## src/rtl/clk_div_pkg.sv

```systemverilog
// Shared types and helpers for the multi-channel clock/strobe divider.
// Fields are carried at DIV_W_MAX bits so that one helper serves any
// channel width up to 32 bits.
package clk_div_pkg;

  localparam int DIV_W_DEF = 24;
  localparam int DIV_W_MAX = 32;

  // One channel's period/high-time pair, zero-extended to DIV_W_MAX.
  typedef struct packed {
    logic [DIV_W_MAX-1:0] div;
    logic [DIV_W_MAX-1:0] hi;
  } chan_cfg_t;

  // Effective high time: 0 selects 50 % (the low phase takes the extra
  // cycle of an odd period). A high time of P or more is clamped to P-1,
  // so every running period keeps at least one low cycle.
  function automatic logic [DIV_W_MAX-1:0] eff_hi(
    input logic [DIV_W_MAX-1:0] div,
    input logic [DIV_W_MAX-1:0] hi
  );
    logic [DIV_W_MAX-1:0] res;
    if (hi == 32'd0) begin
      res = div >> 1;
    end else if (hi >= div) begin
      res = div - 32'd1;
    end else begin
      res = hi;
    end
    return res;
  endfunction

endpackage

```

## src/rtl/clk_div_chan.sv

```systemverilog
// One divider channel: period counter, shadow configuration with a
// pending flag, and the registered clk/tick outputs. New settings take
// effect only where a period starts: on the wrap edge, on a sync edge,
// or on the next edge while the channel is idle. Because of this the
// output never produces a runt pulse.
module clk_div_chan
  import clk_div_pkg::*;
#(
  parameter int DIV_W   = DIV_W_DEF,
  parameter int RST_DIV = 0,
  parameter int RST_HI  = 0
) (
  input  logic             clk_in,
  input  logic             nrst,
  input  logic             en_i,
  input  logic             sync_i,
  input  logic             wr_i,
  input  logic [DIV_W-1:0] wr_div_i,
  input  logic [DIV_W-1:0] wr_hi_i,
  output logic             pend_o,
  output logic             clk_o,
  output logic             tick_o
);

  logic [DIV_W-1:0] cnt_q, cnt_d;
  logic [DIV_W-1:0] act_div_q, act_div_d;
  logic [DIV_W-1:0] act_hi_q, act_hi_d;
  logic [DIV_W-1:0] sh_div_q, sh_div_d;
  logic [DIV_W-1:0] sh_hi_q, sh_hi_d;
  logic             pend_q, pend_d;
  logic             run_q, run_d;
  logic             clk_q, clk_d;
  logic             tick_q, tick_d;

  logic             wrap_s;
  logic             apply_s;
  chan_cfg_t        nxt_cfg_s;
  logic [DIV_W_MAX-1:0] hi_eff_s;

  // Next-state logic. Outputs are computed from the next count and the
  // configuration in force for that count, so they line up with cnt_q.
  always_comb begin
    wrap_s  = run_q && (cnt_q == (act_div_q - DIV_W'(1)));
    // An idle channel (not running last cycle, or disabled now) picks up
    // its shadow on the next edge. A running one waits for the boundary.
    apply_s = pend_q && (wrap_s || sync_i || !run_q || !en_i);

    if (apply_s) begin
      act_div_d = sh_div_q;
      act_hi_d  = sh_hi_q;
    end else begin
      act_div_d = act_div_q;
      act_hi_d  = act_hi_q;
    end

    run_d = en_i && (act_div_d >= DIV_W'(2));

    if (!run_d) begin
      cnt_d = '0;
    end else if (!run_q || wrap_s || sync_i) begin
      cnt_d = '0;
    end else begin
      cnt_d = cnt_q + DIV_W'(1);
    end

    nxt_cfg_s.div = DIV_W_MAX'(act_div_d);
    nxt_cfg_s.hi  = DIV_W_MAX'(act_hi_d);
    hi_eff_s      = eff_hi(nxt_cfg_s.div, nxt_cfg_s.hi);

    clk_d  = run_d && (DIV_W_MAX'(cnt_d) < hi_eff_s);
    tick_d = run_d && (cnt_d == (act_div_d - DIV_W'(1)));

    // The top level only writes when pend_q is clear, so a write and an
    // apply cannot occur in the same cycle.
    if (wr_i) begin
      pend_d   = 1'b1;
      sh_div_d = wr_div_i;
      sh_hi_d  = wr_hi_i;
    end else if (apply_s) begin
      pend_d   = 1'b0;
      sh_div_d = sh_div_q;
      sh_hi_d  = sh_hi_q;
    end else begin
      pend_d   = pend_q;
      sh_div_d = sh_div_q;
      sh_hi_d  = sh_hi_q;
    end
  end

  // Channel state registers. Reset clears everything, including pending
  // writes.
  always_ff @(posedge clk_in or negedge nrst) begin
    if (!nrst) begin
      cnt_q     <= '0;
      act_div_q <= DIV_W'(RST_DIV);
      act_hi_q  <= DIV_W'(RST_HI);
      sh_div_q  <= '0;
      sh_hi_q   <= '0;
      pend_q    <= 1'b0;
      run_q     <= 1'b0;
      clk_q     <= 1'b0;
      tick_q    <= 1'b0;
    end else begin
      cnt_q     <= cnt_d;
      act_div_q <= act_div_d;
      act_hi_q  <= act_hi_d;
      sh_div_q  <= sh_div_d;
      sh_hi_q   <= sh_hi_d;
      pend_q    <= pend_d;
      run_q     <= run_d;
      clk_q     <= clk_d;
      tick_q    <= tick_d;
    end
  end

  assign pend_o = pend_q;
  assign clk_o  = clk_q;
  assign tick_o = tick_q;

endmodule

```

## src/rtl/clk_div_multi.sv

```systemverilog
// Multi-channel programmable clock/strobe divider top level.
// It holds the config decode and the ready mux. Each channel is a
// clk_div_chan instance.
// Optional build macro: CLKDIV_SYNC_EN adds sync_in. One high cycle of
// sync_in restarts every running channel at count 0 on the next edge.
module clk_div_multi
  import clk_div_pkg::*;
#(
  parameter int NCH     = 4,
  parameter int DIV_W   = DIV_W_DEF,
  parameter int RST_DIV = 0,
  parameter int RST_HI  = 0,
  localparam int CH_W   = (NCH > 1) ? $clog2(NCH) : 1
) (
  input  logic             clk_in,
  input  logic             nrst,
  input  logic [NCH-1:0]   en,
`ifdef CLKDIV_SYNC_EN
  input  logic             sync_in,
`endif
  input  logic             cfg_valid,
  output logic             cfg_ready,
  input  logic [CH_W-1:0]  cfg_ch,
  input  logic [DIV_W-1:0] cfg_div,
  input  logic [DIV_W-1:0] cfg_hi,
  output logic [NCH-1:0]   clk_out,
  output logic [NCH-1:0]   tick
);

  // Every address cfg_ch can encode has a pending slot. Unpopulated slots
  // read as never pending, so out-of-range writes are accepted and then
  // discarded.
  localparam int NSLOT = 1 << CH_W;

  logic [NSLOT-1:0] pend_s;
  logic [NCH-1:0]   wr_s;
  logic             sync_s;

`ifdef CLKDIV_SYNC_EN
  assign sync_s = sync_in;
`else
  assign sync_s = 1'b0;
`endif

  assign cfg_ready = !pend_s[cfg_ch];

  // Route an accepted write to the addressed channel only.
  always_comb begin
    wr_s = '0;
    for (int i = 0; i < NCH; i++) begin
      if (cfg_valid && cfg_ready && (cfg_ch == CH_W'(i))) begin
        wr_s[i] = 1'b1;
      end else begin
        wr_s[i] = 1'b0;
      end
    end
  end

  generate
    if (NSLOT > NCH) begin : g_pad
      assign pend_s[NSLOT-1:NCH] = '0;
    end
  endgenerate

  for (genvar g = 0; g < NCH; g++) begin : g_ch
    clk_div_chan #(
      .DIV_W   (DIV_W),
      .RST_DIV (RST_DIV),
      .RST_HI  (RST_HI)
    ) u_chan (
      .clk_in   (clk_in),
      .nrst     (nrst),
      .en_i     (en[g]),
      .sync_i   (sync_s),
      .wr_i     (wr_s[g]),
      .wr_div_i (cfg_div),
      .wr_hi_i  (cfg_hi),
      .pend_o   (pend_s[g]),
      .clk_o    (clk_out[g]),
      .tick_o   (tick[g])
    );
  end

endmodule
```

## config.mk

```make
export PLATFORM = ihp-sg13g2
export DESIGN_NAME = clk_div_multi
export DESIGN_NICKNAME = d
export VERILOG_FILES = /design/src/rtl/clk_div_pkg.sv /design/src/rtl/clk_div_chan.sv /design/src/rtl/clk_div_multi.sv
export SDC_FILE = /design/constraint.sdc
export NUM_CORES = 1
export LEC_CHECK = 0
export ABC_AREA = 1
export BUFFER_PORTS_ARGS = -buffer_cell sg13g2_buf_4
export CAP_MARGIN = 20
export CORE_AREA = 20 20 490 376
export DETAILED_ROUTE_END_ITERATION = 8
export DIE_AREA = 0 0 510 396
export GPL_TIMING_DRIVEN = 0
export PLACE_DENSITY = 0.48
export SLEW_MARGIN = 20
export SYNTH_ARGS = -nofsm -noshare
export SYNTH_HDL_FRONTEND = slang
export SYNTH_SLANG_ARGS = --single-unit
export TNS_END_PERCENT = 5
```

## constraint.sdc

```tcl
create_clock -name clk_in -period 7.6 [get_ports clk_in]
set_input_delay 0.76 -clock clk_in [delete_from_list [all_inputs] [get_ports clk_in]]
set_output_delay 0.76 -clock clk_in [all_outputs]
set_load 0.005 [all_outputs]
```

==> reports/metrics.cfg, run 1 <==
[outcome]
outcome = finished, violations left
failed_checks = max-fanout violations

[sta]
report.final.hold_viol_count = 0
drv_fanout = 1
rsz0062_at_grt = true
finalWorstSetupSlack_ns = 0.598
worstMarginPinSlew_ns = 0.454
skew_ns = 0.0171
finalSetupViolations = 0
fmax_mhz = 143
slew_headroom = 0.819
period_share = 0.921
slew_violations = 0
min_period_ns = 7.00

[critical_path]
crit_path_max_incr_delay_ns = 0.20
slowest_stage = dfrbpq_1
critical_path_arrival_ns = 7.18
crit_fanout = 8
criticalPathCategory = register to register
startpoint_type = register
cp-end-kind = register
critPathMostFrequentCell = buf_2
worstPathRequired_ns = 7.78

[finish]
fin_area_mm2 = 0.0642
layout_commonest_cell = nand2_1
drive_gt1_frac = 0.0881
syn_to_final_growth_pct = 11.2
layout_common_cells = nand2_1 (808), inv_1 (594), o21ai_1 (515)
nets = 4835
diodes = 0
utilization = 0.389

[clock_tree]
cts_hold_buffers = 0
numCtsBuffers = 79
htree_num_levels = 4
path_clk_slew_ns = 0.02
cts_buffer_depth = 3
clock_latency_ns = 0.34
cts_num_sinks = 496
cts-root-buf = buf_16
cts_tree = done

[logic_synthesis]
ys_warn_count = 1
syn-num-nets = 4459
ys_seq_area_frac = 0.421
synthFlopType = dfrbpq_1
netlist_instances = 4402
synth_area_mm2 = 0.0577
syn_avg_cell_area_um2 = 13.1
ys_seq_elements = 496
yosysTopAreaCellShare = 0.421
synth_area_leaders = dfrbpq_1 (42%), nand2_1 (10%), o21ai_1 (8.1%)
synth_top_cell_by_area = dfrbpq_1
synth_cell_types = 36

[placement]
post-place-ws_ns = -0.178
dp_hpwl_um = 133000
gp_congestion = 0.461
io_buffers = 65
placed_area_mm2 = 0.0603

[global_routing]
grt_max_degree = 17
first_global_vias = 30600
grt_antenna_before_repair = 0
grt_util_all_layers = 0.102
grt_first_pass_wirelength_um = 233000
grt_overflow = 0

[detailed_routing]
wl_per_cell_um = 33.9
drtIter0Drc = 1341
vias_per_cell = 6.14
drc = 0
drt_wl_total_um = 162000
dr.pass1.iters = 5
ant_nets = 0
vias = 29300

[pwr]
powerDensity_mw_per_mm2 = 149
ir_drop_mv = 9.87
power_uw = 9540
p_leak_uw = 6.59

[hold_path]
hp-class = register to register

[floorplanning]
fp.dieW_um = 510
n_tap_cell = 0
core_area_mm2 = 0.165
die_area_mm2 = 0.202
dieHeight_um = 396
initial_core_util = 0.350
num_rows = 93
pin_count = 66

[job]
maxCapViolCount = 0

## critical path, delay by kind of cell, from the launching register on
| family | cells | cell delay [ns] |
|---|---|---|
| AOI/OAI and AO/OA | 1 | 0.14 |
| xor gates and xnor gates | 1 | 0.16 |
| buffers and inverters | 23 | 2.97 |
| DFF | 1 | 0.20 |
| and+or+nand+nor | 30 | 3.36 |
## registers in the layout, summed over array words and instances, names as in the netlist
register	cells
g_ch.u_chan.act_hi_q	96
g_ch.u_chan.sh_hi_q	96
g_ch.u_chan.clk_o	4
g_ch.u_chan.pend_o	4
g_ch.u_chan.sh_div_q	96
g_ch.u_chan.cnt_q	96
g_ch.u_chan.run_q	4
g_ch.u_chan.tick_o	4
g_ch.u_chan.act_div_q	96
## stage by stage
stage / instances / TNS (ns) / hold slack [ns]
after floorplan: 4402 / 0 / 0.266
after global placement: 4467 / 0 / 0.279
after detailed placement: 4688 / -0.178 / 0.283
after CTS: 4769 / 0 / 0.290
after global routing: 4778 / -0.273 / 0.297
final: 4778 / 0 / 0.288
## where the power goes
part / total [µW] / internal (µW) / switching [µW]
Clock: 2400 / 1550 / 850
Combinational: 2770 / 1000 / 1770
Sequential: 4360 / 4170 / 194
Total: 9540 / 6720 / 2810
## final timing paths
check,slack [ns],start,endpoint,cells past startpoint
hold / removal,0.29,g_ch[1].u_chan.sh_hi_q[12],g_ch[1].u_chan.sh_hi_q[12],2
setup / recovery,0.60,g_ch[2].u_chan.act_div_q[1],g_ch[2].u_chan.tick_o,55
setup reg to reg,0.60,g_ch[2].u_chan.act_div_q[1],g_ch[2].u_chan.tick_o,55
min in group asynchronous,1.09,nrst,g_ch[3].u_chan.cnt_q[8],3
max in group asynchronous,5.25,nrst,g_ch[2].u_chan.act_hi_q[21],7
hold reg to reg,0.29,g_ch[1].u_chan.sh_hi_q[12],g_ch[1].u_chan.sh_hi_q[12],2
## final cells by class
cell class	instances	area [µm²]
timing repair buffer	295	2680
multi-input combinational	3026	27500
clock buffer	81	3670
buffer	269	2630
inverter	611	3360
sequential	496	24300
fill	10700	101000
## timing repair
item	CTS	global route
pin swaps	0	6
gates resized for setup	4	28
endpoints found under the setup margin	3	8
setup buffers	0	9
## layer usage
layer | vias to the layer above | track usage | wire, µm
Metal1 | 15200 | - | -
Metal2 | 13700 | 0.209 | 73300
Metal3 | 493 | 0.197 | 85000
Metal4 | 18 | 0.000730 | 3460
Metal5 | - | 0 | 181
## Yosys cell counts, drive strengths merged (33+ instances only)
| cell | number |
|---|---|
| xor2 | 34 |
| nor4 | 43 |
| buf | 269 |
| nand2 | 848 |
| a21o | 55 |
| nand2b | 143 |
| nand4 | 61 |
| nor2 | 473 |
| inv | 611 |
| nor2b | 52 |
| and2 | 33 |
| a21oi | 181 |
| o21ai | 515 |
| a22oi | 53 |
| xnor2 | 204 |
| dfrbpq | 496 |
| nand3 | 182 |
| nor3 | 111 |
## cell families (layout without fill, tap and decap cells)
logic type                count (synthesis)  count (layout)  share of synthesized area
AOI/OAI and AO/OA                       814             814                      0.135
xor gates and xnor gates                238             238                     0.0599
buffers and inverters                   880            1256                      0.104
DFF                                     496             496                      0.421
muxes                                     2               2                   0.000629
and+or+nand+nor                        1972            1972                      0.280
No activity file was read; power rests on OpenSTA's default activity.
==> run 2, diff against run 1 <==
--- a/config.mk
+++ b/config.mk
@@ -13,6 +13,7 @@
 export DIE_AREA = 0 0 510 396
 export GPL_TIMING_DRIVEN = 0
 export PLACE_DENSITY = 0.48
+export REMOVE_ABC_BUFFERS = 1
 export SLEW_MARGIN = 20
 export SYNTH_ARGS = -nofsm -noshare
 export SYNTH_HDL_FRONTEND = slang
==> reports/metrics.cfg, run 2 (synthesized netlist as in run 1, its figures left out) <==
[detailed_routing]
vias_per_cell = 6.16  ; +0.29%
ant_nets = 0  ; unchanged
dr.pass1.iters = 5  ; unchanged
drt_wl_total_um = 149000  ; -7.9%
drtIter0Drc = 1244  ; -7.2%
wl_per_cell_um = 32.4  ; -4.4%
drc = 0  ; unchanged
vias = 28300  ; -3.5%

[sta]
worstMarginPinSlew_ns = 0.488  ; +0.0337 ns
finalSetupViolations = 0  ; unchanged
hold_slack_ns = 0.287  ; -0.000622 ns
report.final.hold_viol_count = 0  ; unchanged
slew_headroom = 0.806  ; -0.0134
min_period_ns = 6.85  ; -0.151 ns
drv_fanout = 1  ; unchanged
skew_ns = 0.0228  ; +0.00568 ns
fin_setup_tns_ns = 0  ; unchanged
fmax_mhz = 146  ; +2.2%
period_share = 0.902  ; -0.0198
slew_violations = 0  ; unchanged

[pwr]
p_leak_uw = 6.67  ; +1.2%
power_uw = 9300  ; -2.5%
ir_drop_mv = 6.69  ; -32%
powerDensity_mw_per_mm2 = 150  ; +0.67%

[placement]
io_buffers = 65  ; unchanged
place_inst = 4503  ; -3.9%
gp_congestion = 0.471  ; +2.2%
dp_hpwl_um = 120000  ; -9.8%

[global_routing]
metal3_usage = 0.184  ; -0.0136
grt_overflow = 0  ; unchanged
first_global_vias = 29600  ; -3.2%
metal4_usage = 0.00114  ; +0.000406
top_usage_layer = Metal2
grt_max_degree = 17  ; unchanged
grtUsagemetal2 = 0.192  ; -0.0173
grt_antenna_before_repair = 0  ; unchanged
grt_util_all_layers = 0.0943  ; -0.00756
grt_first_pass_wirelength_um = 218000  ; -6.4%

[clock_tree]
clock_latency_ns = 0.35  ; about the same
cts_num_sinks = 496  ; unchanged
htree_num_levels = 4  ; unchanged
cts_hold_buffers = 0  ; unchanged
cts_buffer_depth = 3  ; unchanged
cts_tree = done
cts-root-buf = buf_16
numCtsBuffers = 79  ; unchanged
path_clk_slew_ns = 0.02  ; about the same

[finish]
fin_cells = 4600  ; -3.7%
drive_gt1_frac = 0.0620  ; -0.0262
syn_to_final_growth_pct = 7.67
diodes = 0  ; unchanged
filler_cell_count = 10900  ; +1.8%
seq_area_mm2 = 0.0243  ; unchanged
multi_input_area_mm2 = 0.0275  ; -0.24%
nets = 4657  ; -3.7%
utilization = 0.377  ; -0.0123
layout_common_cells = nand2_1 (809), inv_1 (595), o21ai_1 (515)
layout_commonest_cell = nand2_1

[critical_path]
worstPathRequired_ns = 7.83  ; +0.05 ns
critPathMostFrequentCell = nand2_1
criticalPathCategory = register to register
crit_fanout = 8  ; unchanged
crit_path_max_incr_delay_ns = 0.28  ; +0.08 ns
cp-end-kind = register
slowest_stage = nand4_1
startpoint_type = register
critical_path_arrival_ns = 7.08  ; -0.10 ns

[floorplanning]
die_area_mm2 = 0.202  ; unchanged
num_rows = 93  ; unchanged
dieHeight_um = 396  ; unchanged
core_area_mm2 = 0.165  ; unchanged
fp.dieW_um = 510  ; unchanged
initial_core_util = 0.350  ; unchanged
n_tap_cell = 0  ; unchanged
pin_count = 66  ; unchanged

[hold_path]
hp-class = register to register

[outcome]
outcome = finished, violations left
failed_checks = max-fanout violations

[job]
maxCapViolCount = 0  ; unchanged

-- run 2: cell types whose count changed in the layout (fill, tap and decap cells not counted), sizes merged --
| cell | previous run | this run |
|---|---|---|
| buf | 645 | 467 |
-- run 2: layout make-up --
type / count / area share
Multi-Input combinational cell: 3026 / 0.442
Sequential cell: 496 / 0.391
Clock buffer: 81 / 0.0591
Timing Repair Buffer: 386 / 0.0540
Inverter: 611 / 0.0540
-- run 2: routing by layer --
metal   up-vias  routed length [µm]
Metal4        2                2740
Metal2    13100               67400
Metal1    14800                   -
Metal5        -                  22
Metal3      377               78900
-- run 2: final timing paths --
kind / end / slack [ns] / from / depth (start not counted)
setup / recovery: g_ch[1].u_chan.clk_o / 0.75 / g_ch[1].u_chan.act_div_q[1] / 58
hold / removal: g_ch[3].u_chan.sh_hi_q[0] / 0.29 / g_ch[3].u_chan.sh_hi_q[0] / 2
setup reg to reg: g_ch[1].u_chan.clk_o / 0.75 / g_ch[1].u_chan.act_div_q[1] / 58
hold reg to reg: g_ch[3].u_chan.sh_hi_q[0] / 0.29 / g_ch[3].u_chan.sh_hi_q[0] / 2
max in group asynchronous: g_ch[2].u_chan.cnt_q[4] / 5.32 / nrst / 7
min in group asynchronous: g_ch[0].u_chan.cnt_q[4] / 1.18 / nrst / 3
-- run 2: power by group --
part           switching [µW]  internal [µW]
clock                     851           1550
sequential                170           4160
combinational            1670            883
-- run 2: through the flow --
| stage | setup WS, ns | area [µm²] |
|---|---|---|
| 5_1_grt | -0.0263 | 62100 |
| 6_report | 0.748 | 62100 |
| 4_1_cts | 0.0756 | 61900 |
| 3_3_place_gp | -1.87 | 56000 |
| 3_5_place_dp | 0.148 | 58200 |
| 2_1_floorplan | 1.96 | 55100 |
-- run 2: worst max-delay path, delay by kind of cell (launching register included) --
kind                   cells  cell delay, ns
flip-flops                 1            0.23
AO/OA/AOI/OAI              7            0.71
AND/OR/NAND/NOR           36            3.51
buffers and inverters     15            2.28
-- run 2: what timing repair did --
action                                  CTS  global route
setup buffers                             0            16
endpoints found under the setup margin    0             6
gates resized for setup                   0            10
==> run 3, diff against run 2 <==
--- a/config.mk
+++ b/config.mk
@@ -8,14 +8,15 @@
 export ABC_AREA = 1
 export BUFFER_PORTS_ARGS = -buffer_cell sg13g2_buf_4
 export CAP_MARGIN = 20
-export CORE_AREA = 20 20 490 376
+export CORE_AREA = 20 20 370 286
 export DETAILED_ROUTE_END_ITERATION = 8
-export DIE_AREA = 0 0 510 396
+export DIE_AREA = 0 0 390 306
 export GPL_TIMING_DRIVEN = 0
-export PLACE_DENSITY = 0.48
+export PLACE_DENSITY_LB_ADDON = 0.25
 export REMOVE_ABC_BUFFERS = 1
 export SLEW_MARGIN = 20
 export SYNTH_ARGS = -nofsm -noshare
 export SYNTH_HDL_FRONTEND = slang
+export SYNTH_HIERARCHICAL = 1
 export SYNTH_SLANG_ARGS = --single-unit
 export TNS_END_PERCENT = 5
==> reports/metrics.cfg, run 3 <==
[outcome]
outcome = finished, violations left
failed_checks = max-fanout violations

[global_routing]
grt_max_degree = 17  ; unchanged
first_global_vias = 28700  ; -3.2%
grt_overflow = 0  ; unchanged
grt_util_all_layers = 0.142  ; +0.0474
grt_first_pass_wirelength_um = 200000  ; -8.1%
grt_antenna_before_repair = 0  ; unchanged

[hold_path]
hp-class = register to register

[floorplanning]
fp.dieW_um = 390  ; -24%
core_area_mm2 = 0.0911  ; -45%
initial_core_util = 0.631  ; +0.281
pin_count = 66  ; unchanged
die_area_mm2 = 0.119  ; -41%
num_rows = 69  ; -26%
dieHeight_um = 306  ; -23%
n_tap_cell = 0  ; unchanged

[logic_synthesis]
synthFlopType = dfrbpq_1
synth_area_mm2 = 0.0575  ; -0.40%
synth_cell_types = 37  ; +2.8%
syn_avg_cell_area_um2 = 13.4  ; +2.2%
synth_comb_area_leader = simple AND/OR/NAND/NOR gates
yosys.area_share.simple = 0.283  ; +0.00238
yosysTopAreaCellShare = 0.423  ; +0.00168
ys_seq_elements = 496  ; unchanged
ys_warn_count = 7  ; +6
synth_compound_area_frac = 0.114  ; -0.0202
synthMuxAreaShare = 0.0303  ; +0.0297
ys_seq_area_frac = 0.423  ; +0.00168
synth_top_cell_by_area = dfrbpq_1
yosysMostFrequentCell = nand2_1
synthTopCellsByCount = nand2_1 (958), inv_1 (593), dfrbpq_1 (496)
synth_area_leaders = dfrbpq_1 (42%), nand2_1 (12%), o21ai_1 (6.2%)
netlist_instances = 4292  ; -2.5%
synth-xor-area-share = 0.0596  ; -0.000267

[clock_tree]
numCtsBuffers = 79  ; unchanged
cts_hold_buffers = 0  ; unchanged
cts_resized = 0  ; unchanged
htree_num_levels = 4  ; unchanged
clock_latency_ns = 0.32  ; -0.03 ns
cts_tree = done
cts_setup_buffers = 0  ; unchanged
cts_num_sinks = 496  ; unchanged
cts_buffer_depth = 3  ; unchanged
cts-root-buf = buf_16
path_clk_slew_ns = 0.02  ; about the same

[critical_path]
crit_fanout = 8  ; unchanged
critPathMostFrequentCell = buf_1
criticalPathCategory = register to register
critical_path_arrival_ns = 7.09  ; about the same
cp-end-kind = register
worstPathRequired_ns = 7.75  ; -0.08 ns
slowest_stage = nand4_1
crit_path_max_incr_delay_ns = 0.26  ; -0.02 ns
startpoint_type = register

[sta]
skew_ns = 0.00659  ; -0.0162 ns
min_period_ns = 6.94  ; +0.0843 ns
report.final.hold_viol_count = 0  ; unchanged
finalSetupViolations = 0  ; unchanged
worstMarginPinSlew_ns = 0.487  ; -0.000627 ns
period_share = 0.913  ; +0.0111
drv_fanout = 1  ; unchanged
slew_headroom = 0.806  ; about the same
slew_violations = 0  ; unchanged
rsz0062_at_grt = false
fmax_mhz = 144  ; -1.2%
fin_setup_tns_ns = 0  ; unchanged

[finish]
layout_common_cells = nand2_1 (958), inv_1 (593), dfrbpq_1 (496)
multi_input_area_mm2 = 0.0280  ; +1.9%
seq_area_mm2 = 0.0243  ; unchanged
filler_cell_count = 4443  ; -59%
layout_commonest_cell = nand2_1
drive_gt1_frac = 0.0623  ; +0.000311
syn_to_final_growth_pct = 8.61
diodes = 0  ; unchanged
nets = 4634  ; -0.49%
fin_cells = 4577  ; -0.50%

[placement]
place_inst = 4495  ; -0.18%
io_buffers = 65  ; unchanged
gp_congestion = 0.490  ; +4.1%
dp_hpwl_um = 104000  ; -13%

[detailed_routing]
drt_wl_total_um = 134000  ; -10%
metal3WireLength_um = 62500  ; -21%
drc = 0  ; unchanged
drt-metal2-wl_um = 61600  ; -8.6%
vias = 29700  ; +5.1%
vias_per_cell = 6.50  ; +5.6%
drtIter0Drc = 1998  ; +61%
wl_per_cell_um = 29.2  ; -9.9%
ant_nets = 0  ; unchanged
wl_metal4_um = 9420  ; +240%
dr.pass1.iters = 7  ; +2

[pwr]
p_leak_uw = 2.15  ; -68%
comb_power_share = 0.257  ; -0.018
ir_drop_mv = 9.39  ; +40%
seq_power_share = 0.480  ; +0.014
p_int_uw = 6520  ; -1.1%
powerDensity_mw_per_mm2 = 144  ; -3.7%
clock_power_share = 0.262  ; +0.003
switching_share = 0.275  ; -0.0149
p_sw_uw = 2480  ; -8.2%

[job]
maxCapViolCount = 0  ; unchanged

-- run 3: critical path, delay by kind of cell (launching register included) --
kind / cells / cell delay (ns)
AND/OR/NAND/NOR: 29 / 4.33
flip-flops: 1 / 0.22
AO/OA/AOI/OAI: 3 / 0.41
buffers and inverters: 10 / 1.81
-- run 3: per-layer routing --
metal | global-route usage | up-vias | share of wire
Metal4 | 0.00817 | 20 | 0.070
Metal5 | 0 | - | 0.00073
Metal3 | 0.240 | 1257 | 0.47
Metal1 | - | 14700 | -
Metal2 | 0.328 | 13700 | 0.46
-- run 3: final timing paths --
path | from | end | slack [ns] | depth (start not counted)
max | g_ch[0].u_chan/act_div_q[0] | g_ch[0].u_chan/tick_o | 0.66 | 42
min | g_ch[2].u_chan/sh_hi_q[7] | g_ch[2].u_chan/sh_hi_q[7] | 0.29 | 2
max reg2reg | g_ch[0].u_chan/act_div_q[0] | g_ch[0].u_chan/tick_o | 0.66 | 42
min reg2reg | g_ch[2].u_chan/sh_hi_q[7] | g_ch[2].u_chan/sh_hi_q[7] | 0.29 | 2
max in group asynchronous | nrst | g_ch[1].u_chan/act_hi_q[6] | 5.74 | 6
min in group asynchronous | nrst | g_ch[1].u_chan/sh_div_q[12] | 1.06 | 3
-- run 3: power by group through the flow --
stage                     Combinational (µW)  Clock (µW)  Sequential (µW)
after global routing                    2540        2440             4350
final                                   2320        2360             4320
after floorplan                         1640           0             4300
after detailed placement                2230           0             4350
after CTS                               2260        2350             4320
after global placement                  2140           0             4370
-- run 3: cell type report --
cell class / instances / area share
clock buffer: 81 / 0.0588
multi-input combinational: 3024 / 0.448
sequential: 496 / 0.389
inverter: 623 / 0.0552
timing repair buffer: 349 / 0.0481
tie: 4 / 0.000465
-- run 3: cells by family after synthesis --
logic type,after synthesis
muxes,96
DFF,496
other,1
xor gates and xnor gates,236
and+or+nand+nor,1988
AOI/OAI and AO/OA,704
buffers and inverters,771
-- run 3: per-stage QoR --
step	hold slack [ns]	util	instance area (µm²)	setup slack (ns)	total power, µW
CTS	0.294	0.685	62400	0.634	8930
detailed placement	0.285	0.645	58800	0.637	6570
finish	0.291	0.685	62400	0.664	9000
floorplan	0.272	-	55800	2.26	5940
global placement	0.282	0.622	56700	0.00259	6520
global route	0.306	0.685	62400	0.0137	9340
